File: config.mk
export PLATFORM = asap7
export DESIGN_NAME = po_datapath
export DESIGN_NICKNAME = d
export VERILOG_FILES = /design/src/rtl/po_datapath.sv
export SDC_FILE = /design/constraint.sdc
export NUM_CORES = 1
export LEC_CHECK = 0
export BUFFER_PORTS_ARGS = -buffer_cell BUFx2_ASAP7_75t_R
export CELL_PAD_IN_SITES_DETAIL_PLACEMENT = 1
export CELL_PAD_IN_SITES_GLOBAL_PLACEMENT = 1
export CORE_MARGIN = 1.5
export CORE_UTILIZATION = 45
export CORNER = TC
export DETAILED_ROUTE_END_ITERATION = 8
export PLACE_DENSITY = 0.81
export SLEW_MARGIN = 20
export SYNTH_ARGS = -nofsm -noshare
export SYNTH_HDL_FRONTEND = slang
export SYNTH_SLANG_ARGS = --single-unit
File: constraint.sdc
# times in ps, capacitances in fF
create_clock -name clk -period 715 [get_ports clk]
set_input_delay 178.75 -clock clk [delete_from_list [all_inputs] [get_ports clk]]
set_output_delay 178.75 -clock clk [all_outputs]
set_load 3 [all_outputs]
File: src/rtl/po_datapath.sv
// Perturb-and-observe MPPT datapath with converter PWM generation.
//
// Executes one P&O stage per one-hot strobe from the control decoder:
//   en[0] sample V/I, en[1] compute power, en[2] compare with previous power,
//   en[3] perturb duty (clamped to [D_MIN, D_MAX], reversing at the rails).
// A free-running W_DUTY-bit counter drives the PWM from a shadow copy of the
// duty, reloaded only at the end of each period.
//
// Ports:
//   clk    system clock
//   rst    asynchronous active-high reset
//   en     stage strobes [0] sample [1] power [2] compare [3] update
//   v_adc  unsigned panel voltage sample
//   i_adc  unsigned panel current sample
//   duty   current duty command
//   dir    perturbation direction (1 = increase)
//   p_out  last computed power, full 2*W_ADC width
//   upd    one-cycle pulse the cycle after each en[3]
//   pwm    registered PWM output
module po_datapath #(
  parameter int unsigned W_ADC  = 12,
  parameter int unsigned W_DUTY = 10,
  parameter int unsigned STEP   = 4,
  parameter int unsigned D_MIN  = 51,
  parameter int unsigned D_MAX  = 972,
  parameter int unsigned D_INIT = 512
) (
  input  logic                 clk,
  input  logic                 rst,
  input  logic [3:0]           en,
  input  logic [W_ADC-1:0]     v_adc,
  input  logic [W_ADC-1:0]     i_adc,
  output logic [W_DUTY-1:0]    duty,
  output logic                 dir,
  output logic [2*W_ADC-1:0]   p_out,
  output logic                 upd,
  output logic                 pwm
);

  // One extra bit so the step arithmetic can neither wrap nor underflow.
  localparam logic [W_DUTY:0]   StepX  = (W_DUTY+1)'(STEP);
  localparam logic [W_DUTY:0]   DMinX  = (W_DUTY+1)'(D_MIN);
  localparam logic [W_DUTY:0]   DMaxX  = (W_DUTY+1)'(D_MAX);
  localparam logic [W_DUTY-1:0] DMin   = W_DUTY'(D_MIN);
  localparam logic [W_DUTY-1:0] DMax   = W_DUTY'(D_MAX);
  localparam logic [W_DUTY-1:0] DInit  = W_DUTY'(D_INIT);

  logic [W_ADC-1:0]   v_s, i_s;
  logic [2*W_ADC-1:0] p_prev;
  logic               valid;
  logic [W_DUTY-1:0]  cnt;
  logic [W_DUTY-1:0]  shadow;

  logic [W_DUTY:0]    duty_up;
  logic [W_DUTY:0]    duty_dn;
  logic               sat_hi;
  logic               sat_lo;

  always_comb begin
    duty_up = {1'b0, duty} + StepX;
    duty_dn = {1'b0, duty} - StepX;
    sat_hi  = duty_up > DMaxX;
    // Compare before subtracting so a small duty never wraps past zero.
    sat_lo  = {1'b0, duty} < (DMinX + StepX);
  end

  // P&O datapath. Each strobe reads pre-edge values, so concurrent strobes
  // behave as a pipeline (e.g. en[0]|en[1] multiplies the previous sample).
  always_ff @(posedge clk or posedge rst) begin
    if (rst) begin
      v_s    <= '0;
      i_s    <= '0;
      p_out  <= '0;
      p_prev <= '0;
      valid  <= 1'b0;
      dir    <= 1'b1;
      duty   <= DInit;
      upd    <= 1'b0;
    end else begin
      upd <= en[3];
      if (en[0]) begin
        v_s <= v_adc;
        i_s <= i_adc;
      end
      if (en[1]) begin
        p_out <= {{W_ADC{1'b0}}, v_s} * {{W_ADC{1'b0}}, i_s};
      end
      if (en[2]) begin
        // First compare after reset only seeds the reference power.
        if (valid && (p_out < p_prev)) begin
          dir <= ~dir;
        end
        p_prev <= p_out;
        valid  <= 1'b1;
      end
      if (en[3]) begin
        if (dir) begin
          if (sat_hi) begin
            duty <= DMax;
            dir  <= 1'b0;
          end else begin
            duty <= duty_up[W_DUTY-1:0];
          end
        end else begin
          if (sat_lo) begin
            duty <= DMin;
            dir  <= 1'b1;
          end else begin
            duty <= duty_dn[W_DUTY-1:0];
          end
        end
      end
    end
  end

  // PWM: shadow reloads on the last count so a period is never split between
  // two duty values; high time per period equals shadow clocks.
  always_ff @(posedge clk or posedge rst) begin
    if (rst) begin
      cnt    <= '0;
      shadow <= DInit;
      pwm    <= 1'b0;
    end else begin
      cnt <= cnt + 1'b1;
      pwm <= cnt < shadow;
      if (&cnt) begin
        shadow <= duty;
      end
    end
  end

endmodule

File: asap7_excerpts/config.mk
# Excerpt of asap7/config.mk
# A value set with ?= is a default, which the design's own settings replace.
export DONT_USE_CELLS          = *x1p*_ASAP7* *xp*_ASAP7*
export DONT_USE_CELLS          += SDF* ICG*
export IO_PLACER_H             ?= M4
export IO_PLACER_V             ?= M5
export MIN_ROUTING_LAYER       ?= M2
export MIN_CLK_ROUTING_LAYER   ?= M4
export MAX_ROUTING_LAYER       ?= M7
File: asap7_excerpts/tech.lef
# Excerpt of asap7/lef/asap7_tech_1x_201209.lef
LAYER M2
  TYPE ROUTING ;
  DIRECTION HORIZONTAL ;
  WIDTH 0.018 ;
  PITCH 0.045 0.036 ;
END M2
LAYER M3
  TYPE ROUTING ;
  DIRECTION VERTICAL ;
  PITCH 0.036 ;
  WIDTH 0.018 ;
END M3
LAYER M4
  TYPE ROUTING ;
  DIRECTION HORIZONTAL ;
  PITCH 0.048 ;
  WIDTH 0.024 ;
END M4
LAYER M5
  TYPE ROUTING ;
  DIRECTION VERTICAL ;
  PITCH 0.048 ;
  WIDTH 0.024 ;
END M5
LAYER M6
  TYPE ROUTING ;
  DIRECTION HORIZONTAL ;
  PITCH 0.064 ;
  WIDTH 0.032 ;
END M6
LAYER M7
  TYPE ROUTING ;
  DIRECTION VERTICAL ;
  PITCH 0.064 ;
  WIDTH 0.032 ;
  TYPE ROUTING ;
  DIRECTION VERTICAL ;
END M7
# Excerpt of asap7/lef/asap7sc7p5t_28_R_1x_220121a.lef
SITE asap7sc7p5t
  CLASS CORE ;
  SIZE 0.054 BY 0.270 ;
END asap7sc7p5t
File: asap7_excerpts/setRC.tcl
# Excerpt of asap7/setRC.tcl
# Resistance in kohm and capacitance in fF, per um of wire. Final timing uses extracted values instead.
set_layer_rc -layer M2 -resistance 4.62311E-02 -capacitance 1.84542E-01
set_layer_rc -layer M3 -resistance 3.63251E-02 -capacitance 1.53955E-01
set_layer_rc -layer M4 -resistance 2.03083E-02 -capacitance 1.89434E-01
set_layer_rc -layer M5 -resistance 1.93005E-02 -capacitance 1.71593E-01
set_layer_rc -layer M6 -resistance 1.18619E-02 -capacitance 1.76146E-01
set_layer_rc -layer M7 -resistance 1.25311E-02 -capacitance 1.47030E-01
set_wire_rc -signal -resistance 3.23151E-02 -capacitance 1.73323E-01
set_wire_rc -clock -resistance 5.13971E-02 -capacitance 1.44549E-01
File: asap7_excerpts/cells.lib
/* Parts of the Liberty data used for synthesis and timing (excerpt, values as in the source). It
   holds, for a selection of cell families, the type with the most total area after synthesis (run
   1). Some cells of the worst setup path after layout (run 1) are included. Some of that path's
   arcs have their delay table, with only the index points near the path's slews and loads. Where
   several tables fit an arc's edges, the slowest sets its delay; tables that set no delay on this
   path are left out. Units and nominal conditions, the same in each file, are given once.
   Everything else is left out. */
/* asap7/lib/NLDM/asap7sc7p5t_INVBUF_RVT_TT_nldm_220122.lib.gz */
library (asap7sc7p5t_INVBUF_RVT_TT_nldm_211120) {
  delay_model : table_lookup;
  capacitive_load_unit (1,ff);
  leakage_power_unit : "1pW";
  time_unit : "1ps";
  voltage_unit : "1V";
  nom_temperature : 25;
  nom_voltage : 0.7;
  operating_conditions (PVT_0P7V_25C) {
    process : 1;
    temperature : 25;
    voltage : 0.7;
  }
  lu_table_template (delay_template_7x7_x1) {
    variable_1 : input_net_transition;
    variable_2 : total_output_net_capacitance;
  }
  cell (INVx1_ASAP7_75t_R) {
    area : 0.04374;
    leakage_power () {
      value : 51.1588;
    }
    pin (Y) {
      direction : output;
      function : "!A";
      timing () {
        related_pin : "A";
        timing_sense : negative_unate;
        timing_type : combinational;
        cell_rise (delay_template_7x7_x1) {
          index_1 ("20, 40, 80");
          index_2 ("1.44, 2.88");
          values ( \
            "15.2686, 21.1646", \
            "20.6986, 28.2361", \
            "28.1233, 38.7407" \
          );
        }
      }
    }
    pin (A) {
      direction : input;
      capacitance : 0.619928;
    }
  }
}
/* asap7/lib/NLDM/asap7sc7p5t_OA_RVT_TT_nldm_211120.lib.gz */
library (asap7sc7p5t_OA_RVT_TT_nldm_211120) {
  lu_table_template (delay_template_7x7_x1) {
    variable_1 : input_net_transition;
    variable_2 : total_output_net_capacitance;
  }
  cell (OA21x2_ASAP7_75t_R) {
    area : 0.10206;
    pin (Y) {
      direction : output;
      function : "(A1 * B) + (A2 * B)";
      timing () {
        related_pin : "B";
        timing_sense : positive_unate;
        timing_type : combinational;
        when : "(A1 * !A2)";
        cell_fall (delay_template_7x7_x1) {
          index_1 ("10, 20");
          index_2 ("1.44, 2.88");
          values ( \
            "18.7101, 21.695", \
            "22.3075, 25.2924" \
          );
        }
      }
    }
    pin (A1) {
      direction : input;
      capacitance : 0.554684;
    }
    pin (A2) {
      direction : input;
      capacitance : 0.584891;
    }
    pin (B) {
      direction : input;
      capacitance : 0.572654;
    }
  }
}
/* asap7/lib/NLDM/asap7sc7p5t_SEQ_RVT_TT_nldm_220123.lib */
library (asap7sc7p5t_SEQ_RVT_TT_nldm_220123) {
  lu_table_template (delay_template_7x7) {
    variable_1 : input_net_transition;
    variable_2 : total_output_net_capacitance;
  }
  cell (DFFASRHQNx1_ASAP7_75t_R) {
    area : 0.37908;
    leakage_power () {
      value : 288.555;
    }
    pin (QN) {
      direction : output;
      function : "IQN";
      timing () {
        related_pin : "CLK";
        timing_sense : non_unate;
        timing_type : rising_edge;
        cell_fall (delay_template_7x7) {
          index_1 ("20, 40");
          index_2 ("1.44, 2.88, 5.76");
          values ( \
            "63.2169, 72.3062, 85.7377", \
            "68.8819, 77.9739, 91.4094" \
          );
        }
      }
    }
    pin (CLK) {
      direction : input;
      capacitance : 0.462899;
    }
    pin (D) {
      direction : input;
      capacitance : 0.561679;
    }
    pin (RESETN) {
      direction : input;
      capacitance : 0.73979;
    }
    pin (SETN) {
      direction : input;
      capacitance : 1.07945;
    }
    ff (IQN,IQNN) {
      clear : "!SETN";
      clocked_on : "CLK";
      next_state : "!D";
      preset : "!RESETN";
    }
  }
}
/* asap7/lib/NLDM/asap7sc7p5t_SIMPLE_RVT_TT_nldm_211120.lib.gz */
library (asap7sc7p5t_SIMPLE_RVT_TT_nldm_211120) {
  lu_table_template (delay_template_7x7_x1) {
    variable_1 : input_net_transition;
    variable_2 : total_output_net_capacitance;
  }
  cell (FAx1_ASAP7_75t_R) {
    area : 0.20412;
    leakage_power () {
      value : 212.189;
    }
    pin (CON) {
      direction : output;
      function : "(!A * !B) + (!A * !CI) + (!B * !CI)";
    }
    pin (SN) {
      direction : output;
      function : "(A * B * !CI) + (A * !B * CI) + (!A * B * CI) + (!A * !B * !CI)";
    }
    pin (A) {
      direction : input;
      capacitance : 1.82696;
    }
    pin (B) {
      direction : input;
      capacitance : 1.99671;
    }
    pin (CI) {
      direction : input;
      capacitance : 1.49446;
    }
  }
  cell (NAND2x2_ASAP7_75t_R) {
    area : 0.1458;
    pin (Y) {
      direction : output;
      function : "(!A) + (!B)";
      timing () {
        related_pin : "A";
        timing_sense : negative_unate;
        timing_type : combinational;
        cell_fall (delay_template_7x7_x1) {
          index_1 ("10, 20, 40");
          index_2 ("1.44, 2.88");
          values ( \
            "8.75903, 10.8969", \
            "10.524, 13.0343", \
            "13.0704, 16.1821" \
          );
        }
      }
    }
    pin (A) {
      direction : input;
      capacitance : 1.92205;
    }
    pin (B) {
      direction : input;
      capacitance : 2.03952;
    }
  }
  cell (NOR2x1_ASAP7_75t_R) {
    area : 0.08748;
    leakage_power () {
      value : 82.0628;
    }
    pin (Y) {
      direction : output;
      function : "(!A * !B)";
    }
    pin (A) {
      direction : input;
      capacitance : 1.00136;
    }
    pin (B) {
      direction : input;
      capacitance : 1.01718;
    }
  }
  cell (OR3x1_ASAP7_75t_R) {
    area : 0.08748;
    pin (Y) {
      direction : output;
      function : "(A) + (B) + (C)";
      timing () {
        related_pin : "A";
        timing_sense : positive_unate;
        timing_type : combinational;
        cell_fall (delay_template_7x7_x1) {
          index_1 ("5, 10, 20, 40");
          index_2 ("0.72, 1.44");
          values ( \
            "25.7458, 29.3404", \
            "26.7856, 30.3813", \
            "29.6559, 33.2429", \
            "35.1281, 38.7962" \
          );
        }
      }
    }
    pin (A) {
      direction : input;
      capacitance : 0.591509;
    }
    pin (B) {
      direction : input;
      capacitance : 0.553062;
    }
    pin (C) {
      direction : input;
      capacitance : 0.553348;
    }
  }
  cell (XOR2x1_ASAP7_75t_R) {
    area : 0.17496;
    pin (Y) {
      direction : output;
      function : "(A * !B) + (!A * B)";
      timing () {
        related_pin : "B";
        timing_sense : positive_unate;
        timing_type : combinational;
        when : "!A";
        cell_rise (delay_template_7x7_x1) {
          index_1 ("10, 20, 40, 80");
          index_2 ("0.72, 1.44, 2.88");
          values ( \
            "19.6329, 22.5274, 28.1194", \
            "22.2973, 25.231, 30.916", \
            "26.5112, 29.4448, 35.0869", \
            "32.3217, 35.3203, 41.0318" \
          );
        }
      }
    }
    pin (A) {
      direction : input;
      capacitance : 1.519;
    }
    pin (B) {
      direction : input;
      capacitance : 1.52258;
    }
  }
}
==> Cells and area after synthesis (run 1), for the excerpt's cell types <==
{ "synth_cell_usage": {"columns": ["lib_cell", "n", "total_area_um2"], "rows": [
  ["DFFASRHQNx1", 104, 39.424],
  ["FAx1", 94, 19.187],
  ["NOR2x1", 158, 13.822],
  ["INVx1", 224, 9.798],
  ["OA21x2", 90, 9.185],
  ["OR3x1", 23, 2.012],
  ["XOR2x1", 1, 0.175],
  ["other types (33)", 486, 54.208],
  ["all cells", 1180, 147.812]
]} }

==> Worst setup path after layout (run 1), arc by arc <==
Loads are pin plus wire capacitance. Wire resistance can move a delay away from a plain table lookup.
{ "layout_path_start": {"path_kind": "register -> register", "launch_clk_at_ps": 70.0} }
{ "layout_path_arcs": {"columns": ["lib_cell", "arc", "edge_in_out", "wire_delay_in_ps", "in_slew_ps", "fanout", "load_fF", "arc_delay_ps", "out_arrival_ps"], "rows": [
  ["DFFASRHQNx1", "CLK -> QN", "rise -> fall", 0.0, 33.6, 2, 1.89, 69.8, 139.8],
  ["BUFx4f", "A -> Y", "fall -> fall", 0.2, 31.6, 9, 9.75, 32.5, 172.4],
  ["NOR2x1", "A -> Y", "fall -> rise", 1.8, 23.8, 1, 2.53, 21.8, 196.1],
  ["FAx1", "B -> SN", "rise -> fall", 0.3, 28.0, 1, 1.42, 56.8, 253.2],
  ["INVx1", "A -> Y", "fall -> rise", 0.2, 46.8, 1, 1.76, 23.7, 277.1],
  ["FAx1", "CI -> SN", "rise -> fall", 0.2, 27.7, 1, 1.31, 54.3, 331.5],
  ["INVx1", "A -> Y", "fall -> rise", 0.2, 43.6, 1, 2.05, 24.6, 356.4],
  ["FAx1", "A -> SN", "rise -> fall", 0.2, 29.3, 1, 0.98, 49.3, 405.8],
  ["INVx1", "A -> Y", "fall -> rise", 0.1, 34.1, 1, 1.85, 21.0, 427.0],
  ["FAx1", "A -> SN", "rise -> fall", 0.1, 25.1, 1, 0.70, 43.0, 470.1],
  ["INVx1", "A -> Y", "fall -> rise", 0.1, 26.4, 1, 1.86, 18.8, 488.9],
  ["FAx1", "A -> SN", "rise -> fall", 0.1, 23.0, 3, 2.37, 73.6, 562.6],
  ["XOR2x2", "B -> Y", "fall -> rise", 0.3, 74.0, 3, 3.96, 56.8, 619.7],
  ["NAND2x2", "A -> Y", "rise -> fall", 0.5, 25.0, 3, 2.37, 12.8, 633.0],
  ["OR3x1", "A -> Y", "fall -> fall", 0.2, 15.4, 1, 0.67, 28.0, 661.2],
  ["OA21x2", "B -> Y", "fall -> fall", 0.1, 11.4, 2, 1.11, 18.5, 679.8],
  ["OA211x2", "C -> Y", "fall -> fall", 0.1, 10.1, 1, 1.49, 38.8, 718.6],
  ["OAI21x1", "A1 -> Y", "fall -> rise", 0.2, 15.5, 2, 2.88, 22.0, 740.8],
  ["XOR2x1", "B -> Y", "rise -> rise", 0.6, 33.0, 1, 0.73, 25.1, 766.5],
  ["OA21x2", "A2 -> Y", "rise -> rise", 0.1, 16.2, 1, 0.65, 21.9, 788.4]
]} }
{ "layout_path_end": {"t_arrival_ps": 788.4, "required_ps": 769.8, "slack_ps": -18.6} }

==> results.py, run 1 <==
metrics = {
    "clock_tree": {
        "clock_sinks": 104,
        "ctsHoldBuffers": 0,
        "root_buffer": "BUFx4",
        "htreeDepth": 3,
        "insertion_delay_ps": 71,
        "clockBufferDepth": 2,
        "cts_made_buffers": 9,
        "clk_pin_slew_ps": 34,
        "cts_tree": "built",
    },
    "floorplan": {
        "die_w_um": 21.1,
        "fp.dieH_um": 21.1,
        "die_area_um2": 446,
        "rows": 66,
        "ioPinCount": 67,
        "start_util": 0.459,
        "core_area_um2": 322,
    },
    "timing": {
        "period_share": 1.03,
        "final_max_slew_viol_count": 0,
        "setup_tns_ps": -35.1,
        "fin_crit_ps": 734,
        "finalHoldViolCount": 0,
        "fmax_mhz": 1360,
        "timing.final.ws_setup_ps": -18.6,
        "finClkSkew_ps": 7.68,
        "rsz0062_at_grt": "yes",
        "worstMarginPinSlew_ps": 209,
        "slew_headroom": 0.348,
        "setup_viol": 3,
    },
    "placement": {
        "placed_cells": 1476,
        "portBuffers": 66,
        "placed_cell_area_um2": 162,
        "routabilityCongestion": 0.560,
        "dp_hpwl_um": 2310,
    },
    "synthesis": {
        "synth_top_area_frac": 0.267,
        "synth.area.top_cells": "DFFASRHQNx1, FAx1, NOR2x1, INVx1, XNOR2x2",
        "yosys_warnings": 1,
        "ys_types": 40,
        "yosys.area.top_type": "DFFASRHQNx1",
        "ys_seq_elements": 104,
        "synthCells": 1180,
        "synthesis.area_um2": 148,
        "ys_seq_area_frac": 0.267,
        "avgSynthCellArea_um2": 0.125,
    },
    "global_route": {
        "grt_use_total": 0.0803,
        "grt_pass1_wl_um": 4840,
        "grt_max_degree": 78,
        "gr-total-overflow": 0,
        "grt_pass1_vias": 9882,
    },
    "finish": {
        "drive_gt1_frac": 0.358,
        "final_cells": 1556,
        "utilization": 0.531,
        "syn2layout_area_growth_pct": 15.8,
        "antenna_cells": 0,
        "nets": 1543,
        "fin_area_um2": 171,
    },
    "drt": {
        "wl_m4_um": 171,
        "drtAntennaViolNets": 0,
        "routedWlPerCell_um": 1.94,
        "vias": 10171,
        "post-route-drc-count": 0,
        "first_pass_iters": 4,
        "wl_m3_um": 1680,
        "m2Wirelength_um": 1120,
        "viasPerCell": 6.54,
        "drtIter0Drc": 233,
        "postRouteWirelength_um": 3010,
    },
    "worst_setup_path": {
        "crit_path_end_kind": "flip-flop",
        "crit_path_cell_trace": "BUFx4f, NOR2x1, FAx1, INVx1, FAx1, INVx1, FAx1, INVx1, FAx1, INVx1, FAx1, XOR2x2, NAND2x2, OR3x1, OA21x2, OA211x2, OAI21x1, XOR2x1, OA21x2",
        "r2r_slack_ps": -19,
        "cpPeakStageDelay_ps": 74,
        "cp.required_ps": 770,
        "cpMaxStageDelayCell": "FAx1",
        "path_buf_inv": 5,
        "path_class": "reg2reg",
        "crit_arrival_ps": 788,
        "crit_family": "adder cells",
        "critPathLaunchType": "flip-flop",
        "path_max_fanout": 9,
        "cp_common_cell": "FAx1",
    },
    "run_status": {
        "violations": "setup timing",
        "run_status": "finished with violations",
    },
    "min_path": {
        "hold_path.class": "reg2reg",
    },
    "flow_run": {
        "drv_cap": 0,
    },
}
layer usage:
metal | GRT usage | share of wire
M2 | 0.176 | 0.37
M3 | 0.182 | 0.56
M4 | 0.0163 | 0.057
M5 | 0.0108 | 0.013
M6 | 0 | 0
M7 | 0 | 0
worst paths after layout:
path | startpoint | end | cells past startpoint
min in group asynchronous | rst | upd$_DFF_PP0_ | 2
setup reg to reg | i_s[6]$_DFFE_PP0P_ | p_out[19]$_DFFE_PP0P_ | 19
hold / removal | valid$_DFFE_PP0P_ | valid$_DFFE_PP0P_ | 1
hold reg to reg | valid$_DFFE_PP0P_ | valid$_DFFE_PP0P_ | 1
max in group asynchronous | rst | v_s[6]$_DFFE_PP0P_ | 4
setup / recovery | i_s[6]$_DFFE_PP0P_ | p_out[19]$_DFFE_PP0P_ | 19
sequential cells by signal, indices dropped and copies added (netlist names):
| name | cells |
|---|---|
| duty | 9 |
| pwm | 1 |
| shadow | 9 |
| p_out | 24 |
| i_s | 12 |
| cnt | 10 |
| v_s | 12 |
| p_prev | 24 |
| upd | 1 |
| valid | 1 |
| dir | 1 |
synth_stat cells:
cell type / number
OAI21x1: 16
AO32x1: 2
NOR2x1: 158
AOI22x1: 9
AND4x2: 1
OA33x2: 1
AND3x1: 17
BUFx2: 57
OA22x2: 4
AO21x1: 26
AND2x2: 22
NAND3x1: 3
OR5x1: 2
FAx1: 94
AND4x1: 1
NAND2x1: 96
INVx1: 224
AND5x1: 2
AO211x2: 1
AOI211x1: 2
OA21x2: 90
OR2x2: 44
XOR2x1: 1
OAI22x1: 1
XNOR2x2: 58
OR3x1: 23
XNOR2x1: 3
OA31x2: 1
AOI21x1: 10
OA211x2: 14
TIEHIx1: 1
XOR2x2: 31
BUFx6f: 2
OA222x2: 2
DFFASRHQNx1: 104
AO22x1: 5
AOI221x1: 4
AO221x1: 7
MAJx2: 31
OR4x1: 10
metrics by stage:
| step | worst slack (ps) | hold WS (ps) |
|---|---|---|
| after global placement | -11.5 | 54.5 |
| after CTS | 1.05 | 54.4 |
| final | -18.6 | 53.7 |
| after global routing | -41.1 | 55.1 |
| after floorplan | -1.75 | 52.0 |
| after detailed placement | -24.4 | 55.5 |
kinds of logic after synthesis:
kind of cell             share of synthesized area
AO/OA/AOI/OAI                                0.150
XOR/XNOR                                     0.101
adder cells (fa/ha/maj)                      0.157
buffers and inverters                       0.0964
flip-flops                                   0.267
other                                     0.000296
AND/OR/NAND/NOR                              0.228
final cells by class:
cell class	count	area [um2]
Fill cell	2285	151
Multi-Input combinational cell	792	94.5
Sequential cell	104	39.4
Timing Repair Buffer	184	17.1
Inverter	224	9.86
Tie cell	104	4.55
Tap cell	132	3.85
Clock buffer	10	0.991
Clock inverter	6	0.831
placed cells by master (no fill, tap or decap), types with 4 or more instances in the layout:
master       count
INVx1          221
NOR2x1         153
DFFASRHQNx1    104
TIEHIx1        104
NAND2x1         94
FAx1            94
OA21x2          90
BUFx3           89
BUFx2           67
XNOR2x2         58
OR2x2           44
MAJx2           31
XOR2x2          31
AO21x1          26
BUFx6f          25
OR3x1           23
AND2x2          22
AND3x1          17
OAI21x1         16
OA211x2         14
OR4x1           10
AOI21x1         10
AOI22x1          9
BUFx4            9
AO221x1          7
NOR2x2           5
AO22x1           5
AOI221x1         4
OA22x2           4
timing repair:
| item | in CTS | in global routing |
|---|---|---|
| gates resized for setup | 2 | 12 |
| pin swaps | 16 | 44 |
| setup endpoints to repair | 11 | 12 |
| setup buffers | 29 | 33 |
Power of run 1 is not shown: default switching activity piles up to over one toggle a cycle in this logic, so the estimate is an artifact.
==> run 2: changes to the inputs <==
--- a/config.mk
+++ b/config.mk
@@ -5,7 +5,7 @@
 export SDC_FILE = /design/constraint.sdc
 export NUM_CORES = 1
 export LEC_CHECK = 0
-export BUFFER_PORTS_ARGS = -buffer_cell BUFx2_ASAP7_75t_R
+export BUFFER_PORTS_ARGS = -buffer_cell BUFx4_ASAP7_75t_R
 export CELL_PAD_IN_SITES_DETAIL_PLACEMENT = 1
 export CELL_PAD_IN_SITES_GLOBAL_PLACEMENT = 1
 export CORE_MARGIN = 1.5
@@ -17,3 +17,4 @@
 export SYNTH_ARGS = -nofsm -noshare
 export SYNTH_HDL_FRONTEND = slang
 export SYNTH_SLANG_ARGS = --single-unit
+export TNS_END_PERCENT = 30
==> run 2 against run 1 <==
The flow still finishes with violations (setup timing). Hold slack lost 0.84 ps. Via count shrank 3.6%. Die area did not move. Fmax increased by 2.6%. Sequential share of layout area is 0.23 points higher. Non-clock buffer count down 32. First-iteration DRC count decreased by 17%. Cell area decreased by 1.0%. Clock skew is 0.43 ps lower. Routed wire length is 5.4% lower. Setup slack improved by 18 ps. Critical path type unchanged. Critical endpoint unchanged.
==> results.py, run 2 (same netlist as run 1, synthesis figures left out) <==
metrics = {
    "floorplan": {
        "rows": 66,
        "core_area_um2": 322,
        "fp.dieH_um": 21.1,
        "die_w_um": 21.1,
        "start_util": 0.459,
        "die_area_um2": 446,
        "ioPinCount": 67,
    },
    "worst_setup_path": {
        "crit_path_end_kind": "flip-flop",
        "crit_arrival_ps": 773,
        "path_class": "reg2reg",
        "ff2ff_path_depth": 21,
        "critPathLaunchType": "flip-flop",
        "path_max_fanout": 4,
        "cp.required_ps": 773,
    },
    "global_route": {
        "grt_pass1_vias": 9854,
        "gr-total-overflow": 0,
        "grt_max_degree": 56,
        "grt_pass1_wl_um": 4750,
        "grt_use_total": 0.0788,
    },
    "finish": {
        "fin_area_um2": 169,
        "antenna_cells": 0,
        "syn2layout_area_growth_pct": 14.6,
        "reg.largest.list": "p_out: 24 flops, p_prev: 24 flops",
        "nets": 1511,
        "drive_gt1_frac": 0.343,
        "final_common_cell": "INVx1",
        "most-common-layout-cells": "INVx1, NOR2x1, DFFASRHQNx1, TIEHIx1",
        "n_fill_cell": 2327,
    },
    "flow_run": {
        "drv_cap": 0,
    },
    "clock_tree": {
        "insertion_delay_ps": 74,
        "cts_tree": "built",
        "clock_sinks": 104,
        "clk_pin_slew_ps": 35,
        "htreeDepth": 3,
        "cts_made_buffers": 9,
        "clockBufferDepth": 2,
        "root_buffer": "BUFx4",
        "ctsHoldBuffers": 0,
    },
    "drt": {
        "drtIter0Drc": 194,
        "drtAntennaViolNets": 0,
        "viasPerCell": 6.43,
        "vias": 9804,
        "routedWlPerCell_um": 1.87,
        "first_pass_iters": 3,
        "postRouteWirelength_um": 2850,
        "post-route-drc-count": 0,
    },
    "timing": {
        "finalHoldViolCount": 0,
        "rsz0062_at_grt": "yes",
        "finClkSkew_ps": 7.25,
        "fmax_mhz": 1400,
        "fin_crit_ps": 715,
        "final_max_slew_viol_count": 0,
        "slew_headroom": 0.340,
        "worstMarginPinSlew_ps": 211,
        "setup_tns_ps": -0.0896,
        "period_share": 1.00,
        "timing.final.ws_setup_ps": -0.0896,
        "setup_viol": 1,
    },
    "placement": {
        "placed_cell_area_um2": 164,
        "portBuffers": 66,
        "routabilityCongestion": 0.553,
        "dp_hpwl_um": 2360,
    },
    "run_status": {
        "violations": "setup timing",
        "run_status": "finished with violations",
    },
    "min_path": {
        "hold_path.class": "reg2reg",
        "worstHoldPathCells": 1,
    },
}
## run 2: through the flow
stage	util	std cells	hold slack [ps]	setup slack, ps
6_report	0.526	1524	52.8	-0.0896
5_1_grt	0.526	1524	54.1	-29.3
4_1_cts	0.521	1513	53.5	-4.01
3_5_place_dp	0.509	1479	54.7	-30.3
3_3_place_gp	0.509	1479	54.1	-22.1
2_1_floorplan	-	1283	52.0	-1.75
## run 2: final cells by class
type,count,area (um2),share of cell area
Clock buffer,9,0.919,0.00542
Multi-Input combinational cell,792,94.4,0.558
Timing Repair Buffer,152,15.0,0.0888
Inverter,224,9.87,0.0583
Sequential cell,104,39.4,0.233
Tie cell,104,4.55,0.0269
Clock inverter,7,1.30,0.00766
Tap cell,132,3.85,0.0227
## run 2: timing repair
item | in CTS | in global routing
pin swaps | 8 | 34
setup buffers | 18 | 11
setup endpoints to repair | 11 | 11
resized for setup | 0 | 11
## run 2: final timing paths
kind / slack, ps / startpoint / endpoint
min in group asynchronous: 129 / rst / upd$_DFF_PP0_
max reg2reg: -0.09 / v_s[5]$_DFFE_PP0P_ / p_out[19]$_DFFE_PP0P_
min reg2reg: 53 / valid$_DFFE_PP0P_ / valid$_DFFE_PP0P_
max in group asynchronous: 437 / rst / v_s[11]$_DFFE_PP0P_
min: 53 / valid$_DFFE_PP0P_ / valid$_DFFE_PP0P_
max: -0.09 / v_s[5]$_DFFE_PP0P_ / p_out[19]$_DFFE_PP0P_
## run 2: per-layer routing
metal / vias to the layer above / track usage / wire [um] / share of wire
M1: 3756 / - / - / -
M2: 5701 / 0.173 / 1090 / 0.38
M3: 312 / 0.177 / 1580 / 0.55
M4: 35 / 0.0170 / 145 / 0.051
M5: 0 / 0.0126 / 38 / 0.013
M6: 0 / 0 / 0 / 0
M7: - / 0 / 0 / 0
## run 2: worst max-delay path: stages (launching register included)
cell and delay [ps]:
DFFASRHQNx1 75, BUFx3 28, BUFx6f 20, NOR2x2 11
FAx1 51, INVx1 25, FAx1 59, INVx1 25
FAx1 43, INVx1 19, FAx1 39, INVx1 19
FAx1 58, BUFx3 25, XOR2x2 41, NAND2x2 13
OR3x1 29, OA21x2 18, OA211x2 37, OAI21x1 20
XOR2x1 24, OA21x2 22
Power of run 2 is left out for the same reason.
==> run 3: changes to the inputs <==
--- a/config.mk
+++ b/config.mk
@@ -5,6 +5,7 @@
 export SDC_FILE = /design/constraint.sdc
 export NUM_CORES = 1
 export LEC_CHECK = 0
+export ABC_AREA = 1
 export BUFFER_PORTS_ARGS = -buffer_cell BUFx4_ASAP7_75t_R
 export CELL_PAD_IN_SITES_DETAIL_PLACEMENT = 1
 export CELL_PAD_IN_SITES_GLOBAL_PLACEMENT = 1
==> run 3 against run 2 <==
The run now ends clean. Clock-buffer cell count rose by 1. Hold slack got worse by 0.11 ps. Routed wire length fell by 3.4%. Final cell count rose by 0.33%. Critical path type unchanged. Highest routed layer unchanged.
==> results.py, run 3 <==
metrics = {
    "placement": {
        "routabilityCongestion": 0.577,
        "portBuffers": 66,
        "placed_cells": 1491,
        "dp_hpwl_um": 2320,
    },
    "floorplan": {
        "core_area_um2": 319,
        "die_w_um": 21.0,
        "die_area_um2": 440,
        "ioPinCount": 67,
        "fp.dieH_um": 21.0,
        "start_util": 0.455,
        "rows": 66,
    },
    "finish": {
        "drive_gt1_frac": 0.235,
        "syn2layout_area_growth_pct": 13.8,
        "ff_latch_area_um2": 39.4,
        "most-common-layout-cells": "INVx1, NOR2x1, DFFASRHQNx1, TIEHIx1, AO21x1",
        "antenna_cells": 0,
        "final_common_cell": "INVx1",
        "nets": 1516,
        "n_fill_cell": 2333,
        "final_cells": 1529,
        "reg.largest.list": "p_out: 24 flops, p_prev: 24 flops",
        "multi_input_area_um2": 91.2,
    },
    "timing": {
        "period_share": 0.988,
        "finalHoldViolCount": 0,
        "finClkSkew_ps": 8.88,
        "final_max_slew_viol_count": 0,
        "fin_crit_ps": 706,
        "worstMarginPinSlew_ps": 189,
        "setup_viol": 0,
        "slew_headroom": 0.411,
        "rsz0062_at_grt": "yes",
        "fmax_mhz": 1420,
    },
    "clock_tree": {
        "cts_tree": "built",
        "clockBufferDepth": 2,
        "cts_made_buffers": 9,
        "clk_pin_slew_ps": 40,
        "insertion_delay_ps": 73,
        "clock_sinks": 104,
        "htreeDepth": 3,
        "ctsHoldBuffers": 0,
        "root_buffer": "BUFx4",
    },
    "drt": {
        "drtIter0Drc": 255,
        "viasPerCell": 6.28,
        "drtAntennaViolNets": 0,
        "post-route-drc-count": 0,
        "postRouteWirelength_um": 2750,
        "first_pass_iters": 4,
        "vias": 9597,
        "routedWlPerCell_um": 1.80,
    },
    "worst_setup_path": {
        "crit_arrival_ps": 758,
        "crit_path_end_kind": "flip-flop",
        "path_class": "reg2reg",
        "r2r-start": "v_s[1]$_DFFE_PP0P_",
        "ff2ff_path_depth": 21,
        "critPathLaunchType": "flip-flop",
        "path_max_fanout": 6,
        "cp.required_ps": 767,
        "r2r_slack_ps": 9,
        "r2r_end": "p_out[22]$_DFFE_PP0P_",
    },
    "synthesis": {
        "ys_seq_area_frac": 0.271,
        "synth_top_area_frac": 0.271,
        "synthTopCellsByCount": "INVx1, NOR2x1, DFFASRHQNx1, AO21x1, FAx1",
        "synth.area.top_cells": "DFFASRHQNx1, NOR2x1, FAx1, XOR2x2, INVx1",
        "yosys_warnings": 1,
        "synthFlopType": "DFFASRHQNx1",
        "yosysMostFrequentCell": "INVx1",
        "synthCells": 1196,
        "synthesis.area_um2": 145,
        "async_flop_share": 1.00,
        "yosys.area.top_type": "DFFASRHQNx1",
        "avgSynthCellArea_um2": 0.122,
        "ys_types": 34,
        "ys_seq_elements": 104,
    },
    "global_route": {
        "grt_pass1_wl_um": 4560,
        "grt_pass1_vias": 9324,
        "grt_use_total": 0.0780,
        "grt_max_degree": 59,
        "gr-total-overflow": 0,
    },
    "min_path": {
        "hold_path.class": "reg2reg",
        "worstHoldPathCells": 0,
        "min_delay_worst_endpoint": "cnt[0]$_DFF_PP0_",
        "hp-start": "cnt[0]$_DFF_PP0_",
    },
    "flow_run": {
        "drv_cap": 0,
    },
    "power": {
        "intPower_uw": 785,
        "fin_total_pwr_uw": 1480,
        "p_comb_frac": 0.765,
        "seqPwrFrac": 0.166,
        "leakage_uw": 0.112,
        "switching_share": 0.468,
        "clockPowerShare": 0.069,
        "p_sw_uw": 691,
        "vdd_drop_max_uv": 3230,
        "power.density_nw_per_um2": 8920,
    },
    "run_status": {
        "run_status": "finished clean",
    },
}
==> run 3: changes by cell type after synthesis, moves of 33 or more <==
cell	delta
XOR2x2	+51
OA21x2	-69
XNOR2x2	-53
NOR2x1	+74
OR2x2	-33
AO21x1	+69
NAND2x1	-45
INVx1	+34
==> run 3: repair_timing <==
action	4_1_cts	5_1_grt
setup buffers	1	21
gates resized for setup	0	1
pin swaps	1	12
cloned	0	0
setup endpoints to repair	4	11
==> run 3: through the flow <==
step	hold slack [ps]	worst slack (ps)	TNS (ps)	util	area, um2
2_1_floorplan	51.0	2.53	0	-	150
3_3_place_gp	52.3	0.535	0	0.503	161
3_5_place_dp	53.0	-9.82	-17.1	0.503	161
4_1_cts	53.1	3.74	0	0.511	163
5_1_grt	53.5	-19.1	-52.9	0.518	165
6_report	52.7	8.75	0	0.518	165
==> run 3: cell families (layout without fill, tap and decap cells) <==
group / after synthesis / count (layout) / share of synthesized area
simple gates: 382 / 382 / 0.236
buf+inv: 306 / 404 / 0.101
compound gates: 217 / 217 / 0.159
flops: 104 / 104 / 0.271
fa+ha+maj: 98 / 98 / 0.136
xor+xnor: 88 / 88 / 0.0971
other cells: 1 / 104 / 0.000301
==> run 3: cell type report <==
| type | instances | share of cell area |
|---|---|---|
| Tie cell | 104 | 0.0275 |
| Inverter | 260 | 0.0691 |
| Sequential cell | 104 | 0.238 |
| Clock inverter | 6 | 0.00820 |
| Tap cell | 132 | 0.0233 |
| Timing Repair Buffer | 128 | 0.0758 |
| Clock buffer | 10 | 0.00661 |
| Multi-Input combinational cell | 785 | 0.551 |
==> run 3: critical path: stages, from the launching register on <==
cell	delay [ps]
DFFASRHQNx1	86
INVx1	35
AO22x1	34
AO32x1	35
FAx1	50
INVx1	22
FAx1	52
INVx1	23
FAx1	40
INVx1	18
FAx1	54
BUFx3	26
XOR2x2	38
AND2x2	23
AND2x2	19
INVx1	9
AOI21x1	20
OAI21x1	22
AOI21x1	26
AOI21x1	14
XOR2x2	28
OAI21x1	11
==> run 3: worst max-delay path by stage <==
stage,endpoint,startpoint,cells past startpoint
floorplan,p_out[22]$_DFFE_PP0P_,i_s[3]$_DFFE_PP0P_,19
global placement,p_out[22]$_DFFE_PP0P_,v_s[1]$_DFFE_PP0P_,19
detailed placement,p_out[22]$_DFFE_PP0P_,v_s[1]$_DFFE_PP0P_,19
CTS,p_out[22]$_DFFE_PP0P_,v_s[5]$_DFFE_PP0P_,20
global route,p_out[22]$_DFFE_PP0P_,v_s[1]$_DFFE_PP0P_,21
finish,p_out[22]$_DFFE_PP0P_,v_s[1]$_DFFE_PP0P_,21
==> run 3: per-layer routing <==
metal  wire [um]  part of all wire  GRT usage
M2          1190              0.43      0.201
M3          1350              0.49      0.154
M4           175             0.064     0.0127
M5            38             0.014     0.0121
M6             0                 0          0
M7             0                 0          0
==> run 3: power by group through the flow <==
stage | sequential [uW] | combinational [uW] | clock [uW]
final | 245 | 1130 | 102
after global routing | 248 | 1190 | 109
after CTS | 247 | 1100 | 104
after detailed placement | 252 | 1100 | 0
after global placement | 250 | 1080 | 0
after floorplan | 240 | 980 | 0
No activity file was read; power rests on OpenSTA's default activity.
